## src/rtl/alu_seq_pkg.sv

```systemverilog
// alu_seq_pkg: shared definitions for the ALU sequencer.
//   - opcode encodings OP_ADD..OP_RSVD (3-bit CMD_OP values)
//   - FSM state encoding IDLE/EXEC/MUL_ITER/MUL_FIN/RESP
//   - MUL_ITERS: number of shift-add iterations for an 8-bit multiply
package alu_seq_pkg;

  localparam logic [2:0] OP_ADD  = 3'd0;
  localparam logic [2:0] OP_SUB  = 3'd1;
  localparam logic [2:0] OP_SHR  = 3'd2;
  localparam logic [2:0] OP_OR   = 3'd3;
  localparam logic [2:0] OP_AND  = 3'd4;
  localparam logic [2:0] OP_CMP  = 3'd5;
  localparam logic [2:0] OP_MUL  = 3'd6;
  localparam logic [2:0] OP_RSVD = 3'd7;

  localparam int MUL_ITERS = 8;

  typedef enum logic [2:0] {
    IDLE     = 3'd0,
    EXEC     = 3'd1,
    MUL_ITER = 3'd2,
    MUL_FIN  = 3'd3,
    RESP     = 3'd4
  } state_t;

endpackage

```

## src/rtl/alu_sequencer_if.sv

```systemverilog
// alu_sequencer_if: command and response handshake bundle of the sequencer.
//   Command : CMD_VALID, CMD_READY, CMD_OP[2:0], CMD_SET_FLAGS, CMD_A, CMD_B
//   Response: RSP_VALID, RSP_READY, RSP_DATA, RSP_WE, RSP_ERR
//   master = decode side (issues commands, consumes responses)
//   slave  = alu_sequencer
interface alu_sequencer_if;
  logic       CMD_VALID;
  logic       CMD_READY;
  logic [2:0] CMD_OP;
  logic       CMD_SET_FLAGS;
  logic [7:0] CMD_A;
  logic [7:0] CMD_B;
  logic       RSP_VALID;
  logic       RSP_READY;
  logic [7:0] RSP_DATA;
  logic       RSP_WE;
  logic       RSP_ERR;

  modport master (
    output CMD_VALID, CMD_OP, CMD_SET_FLAGS, CMD_A, CMD_B, RSP_READY,
    input  CMD_READY, RSP_VALID, RSP_DATA, RSP_WE, RSP_ERR
  );

  modport slave (
    input  CMD_VALID, CMD_OP, CMD_SET_FLAGS, CMD_A, CMD_B, RSP_READY,
    output CMD_READY, RSP_VALID, RSP_DATA, RSP_WE, RSP_ERR
  );
endinterface

```

## src/rtl/alu_seq_mul_iter.sv

```systemverilog
// alu_seq_mul_iter: iteration state for the shift-add multiply.
//   Holds the partial product P, the shifted multiplicand A<<i and bit index i.
//   Ports: CLK, RST_N (async, active-low); i_start loads A and clears P/i;
//   i_step advances one iteration, taking i_alu_result (P + A<<i) into P when
//   i_b[i] is set; o_p / o_a_sh drive the ALU operands; o_last flags i==7.
module alu_seq_mul_iter
  import alu_seq_pkg::*;
#(
  parameter int WIDTH = 8
) (
  input  logic             CLK,
  input  logic             RST_N,
  input  logic             i_start,
  input  logic             i_step,
  input  logic [WIDTH-1:0] i_a,
  input  logic [WIDTH-1:0] i_b,
  input  logic [WIDTH-1:0] i_alu_result,
  output logic [WIDTH-1:0] o_p,
  output logic [WIDTH-1:0] o_a_sh,
  output logic             o_last
);

  logic [WIDTH-1:0] r_p;
  logic [WIDTH-1:0] r_a_sh;
  logic [2:0]       r_idx;

  always_ff @(posedge CLK or negedge RST_N) begin
    if (!RST_N) begin
      r_p    <= '0;
      r_a_sh <= '0;
      r_idx  <= '0;
    end else if (i_start) begin
      r_p    <= '0;
      r_a_sh <= i_a;
      r_idx  <= '0;
    end else if (i_step) begin
      // The ALU always adds; the sum is kept only when this multiplier bit is set.
      if (i_b[r_idx]) r_p <= i_alu_result;
      r_a_sh <= r_a_sh << 1;
      r_idx  <= r_idx + 3'd1;
    end
  end

  assign o_p    = r_p;
  assign o_a_sh = r_a_sh;
  assign o_last = (r_idx == 3'(MUL_ITERS - 1));

endmodule

```

## src/rtl/alu_sequencer.sv

```systemverilog
// alu_sequencer: issues one command at a time to an 8-bit ALU datapath and
// returns the captured ALU_RESULT over a valid/ready response port.
//   CLK, RST_N      : clock, asynchronous active-low reset
//   bus (slave)     : CMD_* command handshake, RSP_* response handshake
//   BUSY            : state is not IDLE
//   ALU_ADD/SUB/SHIFT/OR/AND/SETFLAGS : ALU strobes
//   ALU_ACC, ALU_REG: ALU operands; ALU_RESULT: combinational ALU result
// Build option: define ALU_SEQ_MUL_EN to build the shift-add multiply (op 6);
// without it op 6 is answered as an illegal opcode.
module alu_sequencer
  import alu_seq_pkg::*;
#(
  parameter int WIDTH = 8
) (
  input  logic             CLK,
  input  logic             RST_N,
  alu_sequencer_if.slave   bus,
  output logic             BUSY,
  output logic             ALU_ADD,
  output logic             ALU_SUB,
  output logic             ALU_SHIFT,
  output logic             ALU_OR,
  output logic             ALU_AND,
  output logic             ALU_SETFLAGS,
  output logic [WIDTH-1:0] ALU_ACC,
  output logic [WIDTH-1:0] ALU_REG,
  input  logic [WIDTH-1:0] ALU_RESULT
);

  state_t           r_state, w_next;
  logic [2:0]       r_op;
  logic [WIDTH-1:0] r_a, r_b, r_rsp_data;
  logic             r_setf, r_rsp_we, r_rsp_err;

  logic             w_accept, w_load, w_rsp_we, w_rsp_err;
  logic [WIDTH-1:0] w_rsp_data, w_p, w_a_sh;
  logic             w_mul_last;

  assign w_accept      = bus.CMD_VALID && (r_state == IDLE);
  assign bus.CMD_READY = (r_state == IDLE);
  assign bus.RSP_VALID = (r_state == RESP);
  assign bus.RSP_DATA  = r_rsp_data;
  assign bus.RSP_WE    = r_rsp_we;
  assign bus.RSP_ERR   = r_rsp_err;
  assign BUSY          = (r_state != IDLE);

`ifdef ALU_SEQ_MUL_EN
  logic w_mul_start, w_mul_step;
  assign w_mul_start = w_accept && (bus.CMD_OP == OP_MUL);
  assign w_mul_step  = (r_state == MUL_ITER);

  // A is taken straight from the command bus at accept so the first
  // iteration already sees A<<0.
  alu_seq_mul_iter #(.WIDTH(WIDTH)) u_mul_iter (
    .CLK          (CLK),
    .RST_N        (RST_N),
    .i_start      (w_mul_start),
    .i_step       (w_mul_step),
    .i_a          (bus.CMD_A),
    .i_b          (r_b),
    .i_alu_result (ALU_RESULT),
    .o_p          (w_p),
    .o_a_sh       (w_a_sh),
    .o_last       (w_mul_last)
  );
`else
  assign w_p        = '0;
  assign w_a_sh     = '0;
  assign w_mul_last = 1'b0;
`endif

  always_ff @(posedge CLK or negedge RST_N) begin
    if (!RST_N) r_state <= IDLE;
    else        r_state <= w_next;
  end

  always_comb begin
    w_next       = r_state;
    w_load       = 1'b0;
    w_rsp_data   = '0;
    w_rsp_we     = 1'b0;
    w_rsp_err    = 1'b0;
    ALU_ADD      = 1'b0;
    ALU_SUB      = 1'b0;
    ALU_SHIFT    = 1'b0;
    ALU_OR       = 1'b0;
    ALU_AND      = 1'b0;
    ALU_SETFLAGS = 1'b0;
    ALU_ACC      = '0;
    ALU_REG      = '0;
    case (r_state)
      IDLE: begin
        if (w_accept) begin
          if (bus.CMD_OP == OP_RSVD) begin
            w_next    = RESP;
            w_load    = 1'b1;
            w_rsp_err = 1'b1;
          end else if (bus.CMD_OP == OP_MUL) begin
`ifdef ALU_SEQ_MUL_EN
            w_next    = MUL_ITER;
`else
            w_next    = RESP;
            w_load    = 1'b1;
            w_rsp_err = 1'b1;
`endif
          end else begin
            w_next = EXEC;
          end
        end
      end
      EXEC: begin
        w_next       = RESP;
        w_load       = 1'b1;
        w_rsp_data   = ALU_RESULT;
        w_rsp_we     = (r_op != OP_CMP);
        // CMP exists only for its flags, so it always updates them.
        ALU_SETFLAGS = r_setf || (r_op == OP_CMP);
        case (r_op)
          OP_ADD: begin ALU_ADD = 1'b1; ALU_ACC = r_a; ALU_REG = r_b; end
          // The ALU computes REG-ACC, so operands are swapped to get A-B.
          OP_SUB, OP_CMP: begin ALU_SUB = 1'b1; ALU_ACC = r_b; ALU_REG = r_a; end
          OP_SHR: begin ALU_SHIFT = 1'b1; ALU_REG = r_a; end
          OP_OR:  begin ALU_OR  = 1'b1; ALU_ACC = r_a; ALU_REG = r_b; end
          OP_AND: begin ALU_AND = 1'b1; ALU_ACC = r_a; ALU_REG = r_b; end
          default: ;
        endcase
      end
      MUL_ITER: begin
        ALU_ADD = 1'b1;
        ALU_ACC = w_p;
        ALU_REG = w_a_sh;
        if (w_mul_last) w_next = MUL_FIN;
      end
      MUL_FIN: begin
        // P + 0 pass-through so the flags reflect the final product.
        ALU_ADD      = 1'b1;
        ALU_ACC      = w_p;
        ALU_SETFLAGS = r_setf;
        w_next       = RESP;
        w_load       = 1'b1;
        w_rsp_data   = ALU_RESULT;
        w_rsp_we     = 1'b1;
      end
      RESP: begin
        if (bus.RSP_READY) w_next = IDLE;
      end
      default: w_next = IDLE;
    endcase
  end

  always_ff @(posedge CLK or negedge RST_N) begin
    if (!RST_N) begin
      r_op       <= '0;
      r_a        <= '0;
      r_b        <= '0;
      r_setf     <= 1'b0;
      r_rsp_data <= '0;
      r_rsp_we   <= 1'b0;
      r_rsp_err  <= 1'b0;
    end else begin
      if (w_accept) begin
        r_op   <= bus.CMD_OP;
        r_a    <= bus.CMD_A;
        r_b    <= bus.CMD_B;
        r_setf <= bus.CMD_SET_FLAGS;
      end
      if (w_load) begin
        r_rsp_data <= w_rsp_data;
        r_rsp_we   <= w_rsp_we;
        r_rsp_err  <= w_rsp_err;
      end
    end
  end

endmodule

```

## src/flat_wrapper.sv

```systemverilog
// flat-port wrapper written by rule: the top's interface ports become plain ports
module alu_sequencer_flat import alu_seq_pkg::*;
#(
  parameter int WIDTH = 8
)
  (CLK, RST_N, BUSY, ALU_ADD, ALU_SUB, ALU_SHIFT, ALU_OR, ALU_AND, ALU_SETFLAGS, ALU_ACC, ALU_REG, ALU_RESULT, bus_CMD_VALID, bus_CMD_OP, bus_CMD_SET_FLAGS, bus_CMD_A, bus_CMD_B, bus_RSP_READY, bus_CMD_READY, bus_RSP_VALID, bus_RSP_DATA, bus_RSP_WE, bus_RSP_ERR);
  alu_sequencer_if bus_i ();
  input  logic CLK;
  input  logic RST_N;
  output logic BUSY;
  output logic ALU_ADD;
  output logic ALU_SUB;
  output logic ALU_SHIFT;
  output logic ALU_OR;
  output logic ALU_AND;
  output logic ALU_SETFLAGS;
  output logic [WIDTH-1:0] ALU_ACC;
  output logic [WIDTH-1:0] ALU_REG;
  input  logic [WIDTH-1:0] ALU_RESULT;
  input wire logic [$bits(bus_i.CMD_VALID)-1:0] bus_CMD_VALID;
  input wire logic [$bits(bus_i.CMD_OP)-1:0] bus_CMD_OP;
  input wire logic [$bits(bus_i.CMD_SET_FLAGS)-1:0] bus_CMD_SET_FLAGS;
  input wire logic [$bits(bus_i.CMD_A)-1:0] bus_CMD_A;
  input wire logic [$bits(bus_i.CMD_B)-1:0] bus_CMD_B;
  input wire logic [$bits(bus_i.RSP_READY)-1:0] bus_RSP_READY;
  output wire logic [$bits(bus_i.CMD_READY)-1:0] bus_CMD_READY;
  output wire logic [$bits(bus_i.RSP_VALID)-1:0] bus_RSP_VALID;
  output wire logic [$bits(bus_i.RSP_DATA)-1:0] bus_RSP_DATA;
  output wire logic [$bits(bus_i.RSP_WE)-1:0] bus_RSP_WE;
  output wire logic [$bits(bus_i.RSP_ERR)-1:0] bus_RSP_ERR;
  assign bus_i.CMD_VALID = bus_CMD_VALID;
  assign bus_i.CMD_OP = bus_CMD_OP;
  assign bus_i.CMD_SET_FLAGS = bus_CMD_SET_FLAGS;
  assign bus_i.CMD_A = bus_CMD_A;
  assign bus_i.CMD_B = bus_CMD_B;
  assign bus_i.RSP_READY = bus_RSP_READY;
  assign bus_CMD_READY = bus_i.CMD_READY;
  assign bus_RSP_VALID = bus_i.RSP_VALID;
  assign bus_RSP_DATA = bus_i.RSP_DATA;
  assign bus_RSP_WE = bus_i.RSP_WE;
  assign bus_RSP_ERR = bus_i.RSP_ERR;
  alu_sequencer #(.WIDTH(WIDTH)) u_core (.CLK(CLK), .RST_N(RST_N), .bus(bus_i), .BUSY(BUSY), .ALU_ADD(ALU_ADD), .ALU_SUB(ALU_SUB), .ALU_SHIFT(ALU_SHIFT), .ALU_OR(ALU_OR), .ALU_AND(ALU_AND), .ALU_SETFLAGS(ALU_SETFLAGS), .ALU_ACC(ALU_ACC), .ALU_REG(ALU_REG), .ALU_RESULT(ALU_RESULT));
endmodule
```

## config.mk

```make
export PLATFORM = ihp-sg13g2
export DESIGN_NAME = alu_sequencer_flat
export DESIGN_NICKNAME = d
export VERILOG_FILES = /design/src/rtl/alu_seq_pkg.sv /design/src/rtl/alu_sequencer_if.sv /design/src/rtl/alu_seq_mul_iter.sv /design/src/rtl/alu_sequencer.sv /design/src/flat_wrapper.sv
export SDC_FILE = /design/constraint.sdc
export NUM_CORES = 1
export LEC_CHECK = 0
export CAP_MARGIN = 20
export CORE_MARGIN = 24
export CORE_UTILIZATION = 55
export DETAILED_ROUTE_END_ITERATION = 8
export DONT_BUFFER_PORTS = 1
export PLACE_DENSITY = 0.81
export SLEW_MARGIN = 15
export SYNTH_ARGS = -nofsm -noshare
export SYNTH_HDL_FRONTEND = slang
export SYNTH_HIERARCHICAL = 1
export SYNTH_SLANG_ARGS = --single-unit
```

## constraint.sdc

```tcl
create_clock -name CLK -period 1 [get_ports CLK]
set_input_delay 0.05 -clock CLK [delete_from_list [all_inputs] [get_ports CLK]]
set_output_delay 0.05 -clock CLK [all_outputs]
set_load 0.05 [all_outputs]
```

==> flow_summary.ini, run 1 <==
[timing]
fin_crit_ns = 1.22
finalCritPeriodShare = 1.22
rsz0062_at_grt = yes
slew_headroom = 0.901
slew_viol_final = 0
drv_fanout = 0
setup_violations = 21
worst-slew-pin-transition_ns = 0.249
fin_skew_ns = 0.00801
fmax_mhz = 820
fin_tns_setup_ns = -3.02
timing.final.ws_setup_ns = -0.220
hold_violations = 0

[critical_path]
crit_chain = nor2b_2 > buf_8 > buf_8 > nand2_1 > o21ai_1 > buf_8
startpoint_type = flop
reg2reg_to = u_core/r_op[2]$_DFFE_PN0P_
crit_type = reg2out
crit_family = buffers and inverters
regToRegSetupSlack_ns = 0.01
cp-end-kind = output pin
ff2ff_path_depth = 5
cp_data_arrival_time_ns = 1.17
path_depth = 6
crit_required_ns = 0.95
critPathBufInv = 3
cp_slowest_cell = dfrbpq_2
max_stage_delay_ns = 0.21
cpMostUsedCell = buf_8
crit_fanout = 6
r2r_start = u_core/r_state[0]$_DFFE_PN0P_

[clock_tree]
cts.path.max_buffers = 2
cts_made_buffers = 9
clkSinkCount = 32
htreeDepth = 3
cts_tree = done
clk_latency_ns = 0.22
cts_root_buf = buf_4
clkTransAtPathRegs_ns = 0.04

[logic_synthesis]
synth_area_leaders = dfrbpq_1 51%, mux2_1 12%, a21o_1 7.4%
avgSynthCellArea_sq_um = 18.3
netlist_area_sq_mm = 0.00308
synth_area_leader_cell = dfrbpq_1
synthesis.nets = 200
synth_cells = 168
synth_cell_types = 23
ys_warn_count = 4
yosys.area.top_type_share = 0.510
ys_seq_area_frac = 0.510
synth-seq-cells = 32

[die]
io_pins = 67
die_height_microns = 123
die_area_sq_mm = 0.0151
initial_core_util = 0.576
fp.dieW_microns = 123
core-area_sq_mm = 0.00534
num_tap_cells = 0
rows = 19

[drt]
wirelength_mm = 10.2
drc = 0
vias = 1816
via_per_inst = 6.63
drt-pass1-iter-count = 4
drt_iter0_markers = 211
final_antenna_net_count = 0
post_drt_wl_per_cell_microns = 37.3

[place]
place_area_sq_mm = 0.00370
port_buffers = 0
place.gp.congestion = 0.549
dp_slack_ns = -0.0167
hpwlAfterDp_mm = 5.61
dp.cells = 209

[final_layout]
fillCellCount = 112
area_delta_synth_final_pct = 57.5
finalNonFillerCells = 274
nets = 301
drive_gt1_frac = 0.288
finish.utilization = 0.907
stdcell_area_sq_mm = 0.00484
antenna_cells = 0

[pwr]
powerDensity_mw_per_mm2 = 1320
p_leak_nw = 99.9
irDropWorstVdd_uv = 16000

[flow_run]
cap_violations = 0

[worst_hold_path]
whs_path_depth = 2
hp-start = bus_CMD_VALID
min-delay-path-class = in2reg
min_to = u_core/r_a[2]$_DFFE_PN0P_

[grt]
grt_pass1_wl_mm = 13.1
grt_max_degree = 33
grt_usage = 0.0787
grt_pass1_vias = 1683
overflow = 0
antenna_found_initial = 0

[outcome]
status = finished, violations left
failed_checks = negative setup slack
## synth_stat cells (all sizes together)
cell type   n
nand4       1
nor2        3
and3        2
and2        9
nor4        2
o21ai      18
a21o       18
nand2b      2
or2         1
buf        12
nand3       8
nor2b       3
dfrbpq     32
a21oi       5
mux2       20
nand2       9
inv        14
nand3b      9
## state kept, by name, summed over array words and instances, names as in the netlist
name	count
u_core/r_a	8
u_core/r_setf	1
u_core/r_b	8
u_core/bus.RSP_DATA	8
u_core/r_state	2
u_core/r_op	3
u_core/bus.RSP_ERR	1
u_core/bus.RSP_WE	1
## repair_timing
action                     4_1_cts  5_1_grt
hold buffers                    31        0
setup buffers                   12        4
hold endpoints to repair        63        0
resized for setup               30       27
setup endpoints to repair       21       46
pin swaps                       14        9
## kinds of logic after synthesis
logic type / synth area share
flip-flops: 0.510
AO/OA/AOI/OAI: 0.144
multiplexers: 0.118
buffers and inverters: 0.0737
AND/OR/NAND/NOR: 0.155
## layout make-up
class                   instances  area [sq um]  area share
repair buffers                102          1650       0.341
flip-flops and latches         32          1580       0.325
multi-input cells             110          1360       0.280
clock buffers                  16           181      0.0375
inverters                      14          76.2      0.0157
## report_power, final
part | internal, mW | switching (mW)
sequential | 2.51 | 0.345
combinational | 1.26 | 1.53
clock | 0.408 | 0.356
## metal layers
layer   GRT usage  wire, microns  vias up
Metal1          -              -      809
Metal2      0.218           5020      824
Metal3      0.108           3670      177
Metal4    0.00240           1510        6
Metal5          0             13        -
## layout by cell type, fill, tap and decap left out, drive strengths merged
cell and count:
nor4 2, dfrbpq 32, nand2b 2, inv 14, a21oi 5, nand4 1
nand2 9, and2 9, and3 2, nor2b 3, a21o 18, buf 87
dlygate4sd3 31, nand3 8, o21ai 18, nand3b 9, mux2 20, nor2 3
or2 1
## worst register-to-register path, stage by stage (launching register included)
cell	delay [ns]
dfrbpq_2	0.20
buf_1	0.11
nor2_2	0.13
nand2_2	0.12
buf_1	0.14
mux2_1	0.17
## how the worst max path moves through the flow
stage	from	end
2_1_floorplan	u_core/r_state[2]$_DFFE_PN0P_	ALU_ADD
5_1_grt	u_core/r_state[2]$_DFFE_PN0P_	ALU_ACC[4]
6_report	u_core/r_state[0]$_DFFE_PN0P_	ALU_REG[7]
3_3_place_gp	u_core/r_state[0]$_DFFE_PN0P_	ALU_REG[4]
4_1_cts	u_core/r_op[0]$_DFFE_PN0P_	ALU_ACC[4]
3_5_place_dp	u_core/r_op[0]$_DFFE_PN0P_	ALU_ACC[3]
## per-stage QoR
step                total power, mW  hold WS, ns
finish                         6.41       0.0370
global route                   6.64       0.0265
CTS                            5.98       0.0290
detailed placement             4.92        0.135
global placement               4.83        0.136
floorplan                      4.21        0.123
Power figures use the tool's default switching activity.
==> inputs of run 2 (changes only) <==
--- a/config.mk
+++ b/config.mk
@@ -5,6 +5,7 @@
 export SDC_FILE = /design/constraint.sdc
 export NUM_CORES = 1
 export LEC_CHECK = 0
+export ABC_AREA = 1
 export CAP_MARGIN = 20
 export CORE_MARGIN = 24
 export CORE_UTILIZATION = 55
==> run 2 against run 1 <==
Compared with the run above:
- the run ends with max-fanout violations, negative setup slack unresolved
- die area down 2.0%
- via count up 11%
- synthesized cell count up 6.5%
- clock-buffer cell count down 7
- synthesized area down 3.2%
- non-clock buffer count up 1
- first-iteration DRC count up 40%
- routed wire length up 9.5%
- clock skew down 0.00054 ns
- combinational power up 2%
- maximum frequency up 3.1%
==> flow_summary.ini, run 2 <==
[place]
hpwlAfterDp_mm = 5.56
dp_slack_ns = 0.0445
place.gp.congestion = 0.540
port_buffers = 0

[clock_tree]
clkSinkCount = 32
cts_made_buffers = 9
cts.path.max_buffers = 2
clkTransAtPathRegs_ns = 0.04
htreeDepth = 3
clk_latency_ns = 0.22
cts_tree = done
cts_root_buf = buf_4

[final_layout]
multi_input_area_sq_mm = 0.00133
area_delta_synth_final_pct = 58.6
nets = 317
final_common_cell = buf_1
antenna_cells = 0
drive_gt1_frac = 0.343
final_cell_mix = 31 x buf_1, 29 x buf_8, 29 x dlygate4sd3_1
fillCellCount = 90
seqCellArea_sq_mm = 0.00158
finish.utilization = 0.944

[die]
io_pins = 67
initial_core_util = 0.595
die_area_sq_mm = 0.0148
core-area_sq_mm = 0.00500
num_tap_cells = 0
die_height_microns = 122
rows = 18
fp.dieW_microns = 122

[logic_synthesis]
avgSynthCellArea_sq_um = 16.6
synth_area_leaders = dfrbpq_1 53%, mux2_1 10%, nand2_1 9.0%
synthesis.nets = 211
yosysMostFrequentCell = nand2_1
synth_cell_types = 20
synthFlopType = dfrbpq_1
netlist_area_sq_mm = 0.00298
synth_cells = 179
ys_seq_area_frac = 0.527
ys_warn_count = 4
synth_common_cells = 37 x nand2_1, 32 x dfrbpq_1, 17 x mux2_1, 16 x nand4_1, 14 x inv_1
synth_area_leader_cell = dfrbpq_1
yosys.area.top_type_share = 0.527
synth-seq-cells = 32

[timing]
worst-slew-pin-transition_ns = 0.258
fmax_mhz = 845
timing.final.ws_setup_ns = -0.184
fin_crit_ns = 1.18
finalCritPeriodShare = 1.18
hold_violations = 0
drv_fanout = 1
rsz0062_at_grt = yes
slew_viol_final = 0
fin_skew_ns = 0.00747
whs_ns = 0.0326
slew_headroom = 0.897
setup_violations = 21

[drt]
via_per_inst = 7.11
final_antenna_net_count = 0
post_drt_wl_per_cell_microns = 39.5
drt_iter0_markers = 296
routedLengthmetal2_mm = 5.52
drt-pass1-iter-count = 4
vias = 2011
wirelength_mm = 11.2
drc = 0
wl_metal3_mm = 4.17
dr_wl_metal4_mm = 1.51

[pwr]
design_power_total_mw = 6.37
irDropWorstVdd_uv = 12100
p_leak_nw = 85.7
powerDensity_mw_per_mm2 = 1350

[critical_path]
reg2reg_to = u_core/r_op[1]$_DFFE_PN0P_
r2r_start = u_core/r_state[2]$_DFFE_PN0P_
cp-startpoint = u_core/r_op[1]$_DFFE_PN0P_
crit_type = reg2out
crit_required_ns = 0.95
ff2ff_path_depth = 6
cp_data_arrival_time_ns = 1.13
crit_fanout = 5
startpoint_type = flop
regToRegSetupSlack_ns = -0.01
cp-end-kind = output pin

[outcome]
failed_checks = max-fanout violations, negative setup slack
status = finished, violations left

[grt]
overflow = 0
antenna_found_initial = 0
grt_pass1_wl_mm = 12.8
grt_usage = 0.0815
grt_max_degree = 33
grt_pass1_vias = 1726

[flow_run]
cap_violations = 0

[worst_hold_path]
min-delay-path-class = in2async
[run 2: cell count changes after synthesis, moves of 4 or more]
cell and delta:
nand2_1 +29, and2_1 -9, nor2b_1 +5, nand3_1 +4
a21o_1 -18, buf_2 -4, nor2_1 +10, o21ai_1 -8
nand3b_1 -9, nand4_1 +15
[run 2: worst max-delay path by stage]
stage          slack [ns]  cells after the start                   endpoint
3_5_place_dp         0.04                      6                 ALU_REG[7]
3_3_place_gp         0.12                      7                 ALU_REG[6]
4_1_cts             -0.06                      7                 ALU_ACC[5]
5_1_grt             -0.25                      7                 ALU_ACC[4]
6_report            -0.18                      7                 ALU_ACC[7]
2_1_floorplan        0.01                      4  u_core/r_b[2]$_DFFE_PN0P_
[run 2: power by group]
part	total, mW	internal, mW	switching, mW
Clock	0.659	0.329	0.330
Sequential	2.86	2.52	0.342
Combinational	2.85	1.17	1.68
Total	6.37	4.02	2.35
[run 2: cell families after synthesis]
family | share of synthesized area
AND/OR/NAND/NOR | 0.267
flip-flops | 0.527
buffers and inverters | 0.0628
multiplexers | 0.104
AO/OA/AOI/OAI | 0.0396
[run 2: what timing repair did]
item / 4_1_cts / 5_1_grt
hold endpoints to repair: 62 / 32
hold buffers: 29 / 1
cloned: 0 / 0
setup buffers: 10 / 10
resized for setup: 43 / 34
pin swaps: 11 / 19
endpoints found under the setup margin: 23 / 27
[run 2: cell type report]
| class | instances | share of cell area |
|---|---|---|
| sequential | 32 | 0.334 |
| timing repair buffer | 103 | 0.333 |
| multi-input combinational | 123 | 0.283 |
| clock buffer | 9 | 0.0277 |
| inverter | 16 | 0.0223 |
[run 2: layer usage]
layer | track usage | share of wire | vias up
Metal1 | - | - | 837
Metal2 | 0.217 | 0.49 | 969
Metal4 | 0.00711 | 0.13 | 0
Metal3 | 0.115 | 0.37 | 205
Metal5 | 0 | 0 | -
[run 2: worst max-delay path, cell delays in order (launching register included)]
cell	delay (ns)
dfrbpq_2	0.21
inv_4	0.04
nand2_2	0.14
nor2_2	0.10
buf_2	0.14
nand2_1	0.11
nand2_2	0.07
buf_8	0.10
[run 2: stage by stage]
stage          cell area [sq um]  cells  TNS [ns]
6_report                    4720    283     -2.65
3_5_place_dp                3550    224         0
5_1_grt                     4720    283     -4.47
3_3_place_gp                3550    224         0
2_1_floorplan               2980    179         0
4_1_cts                     4440    272    -0.821
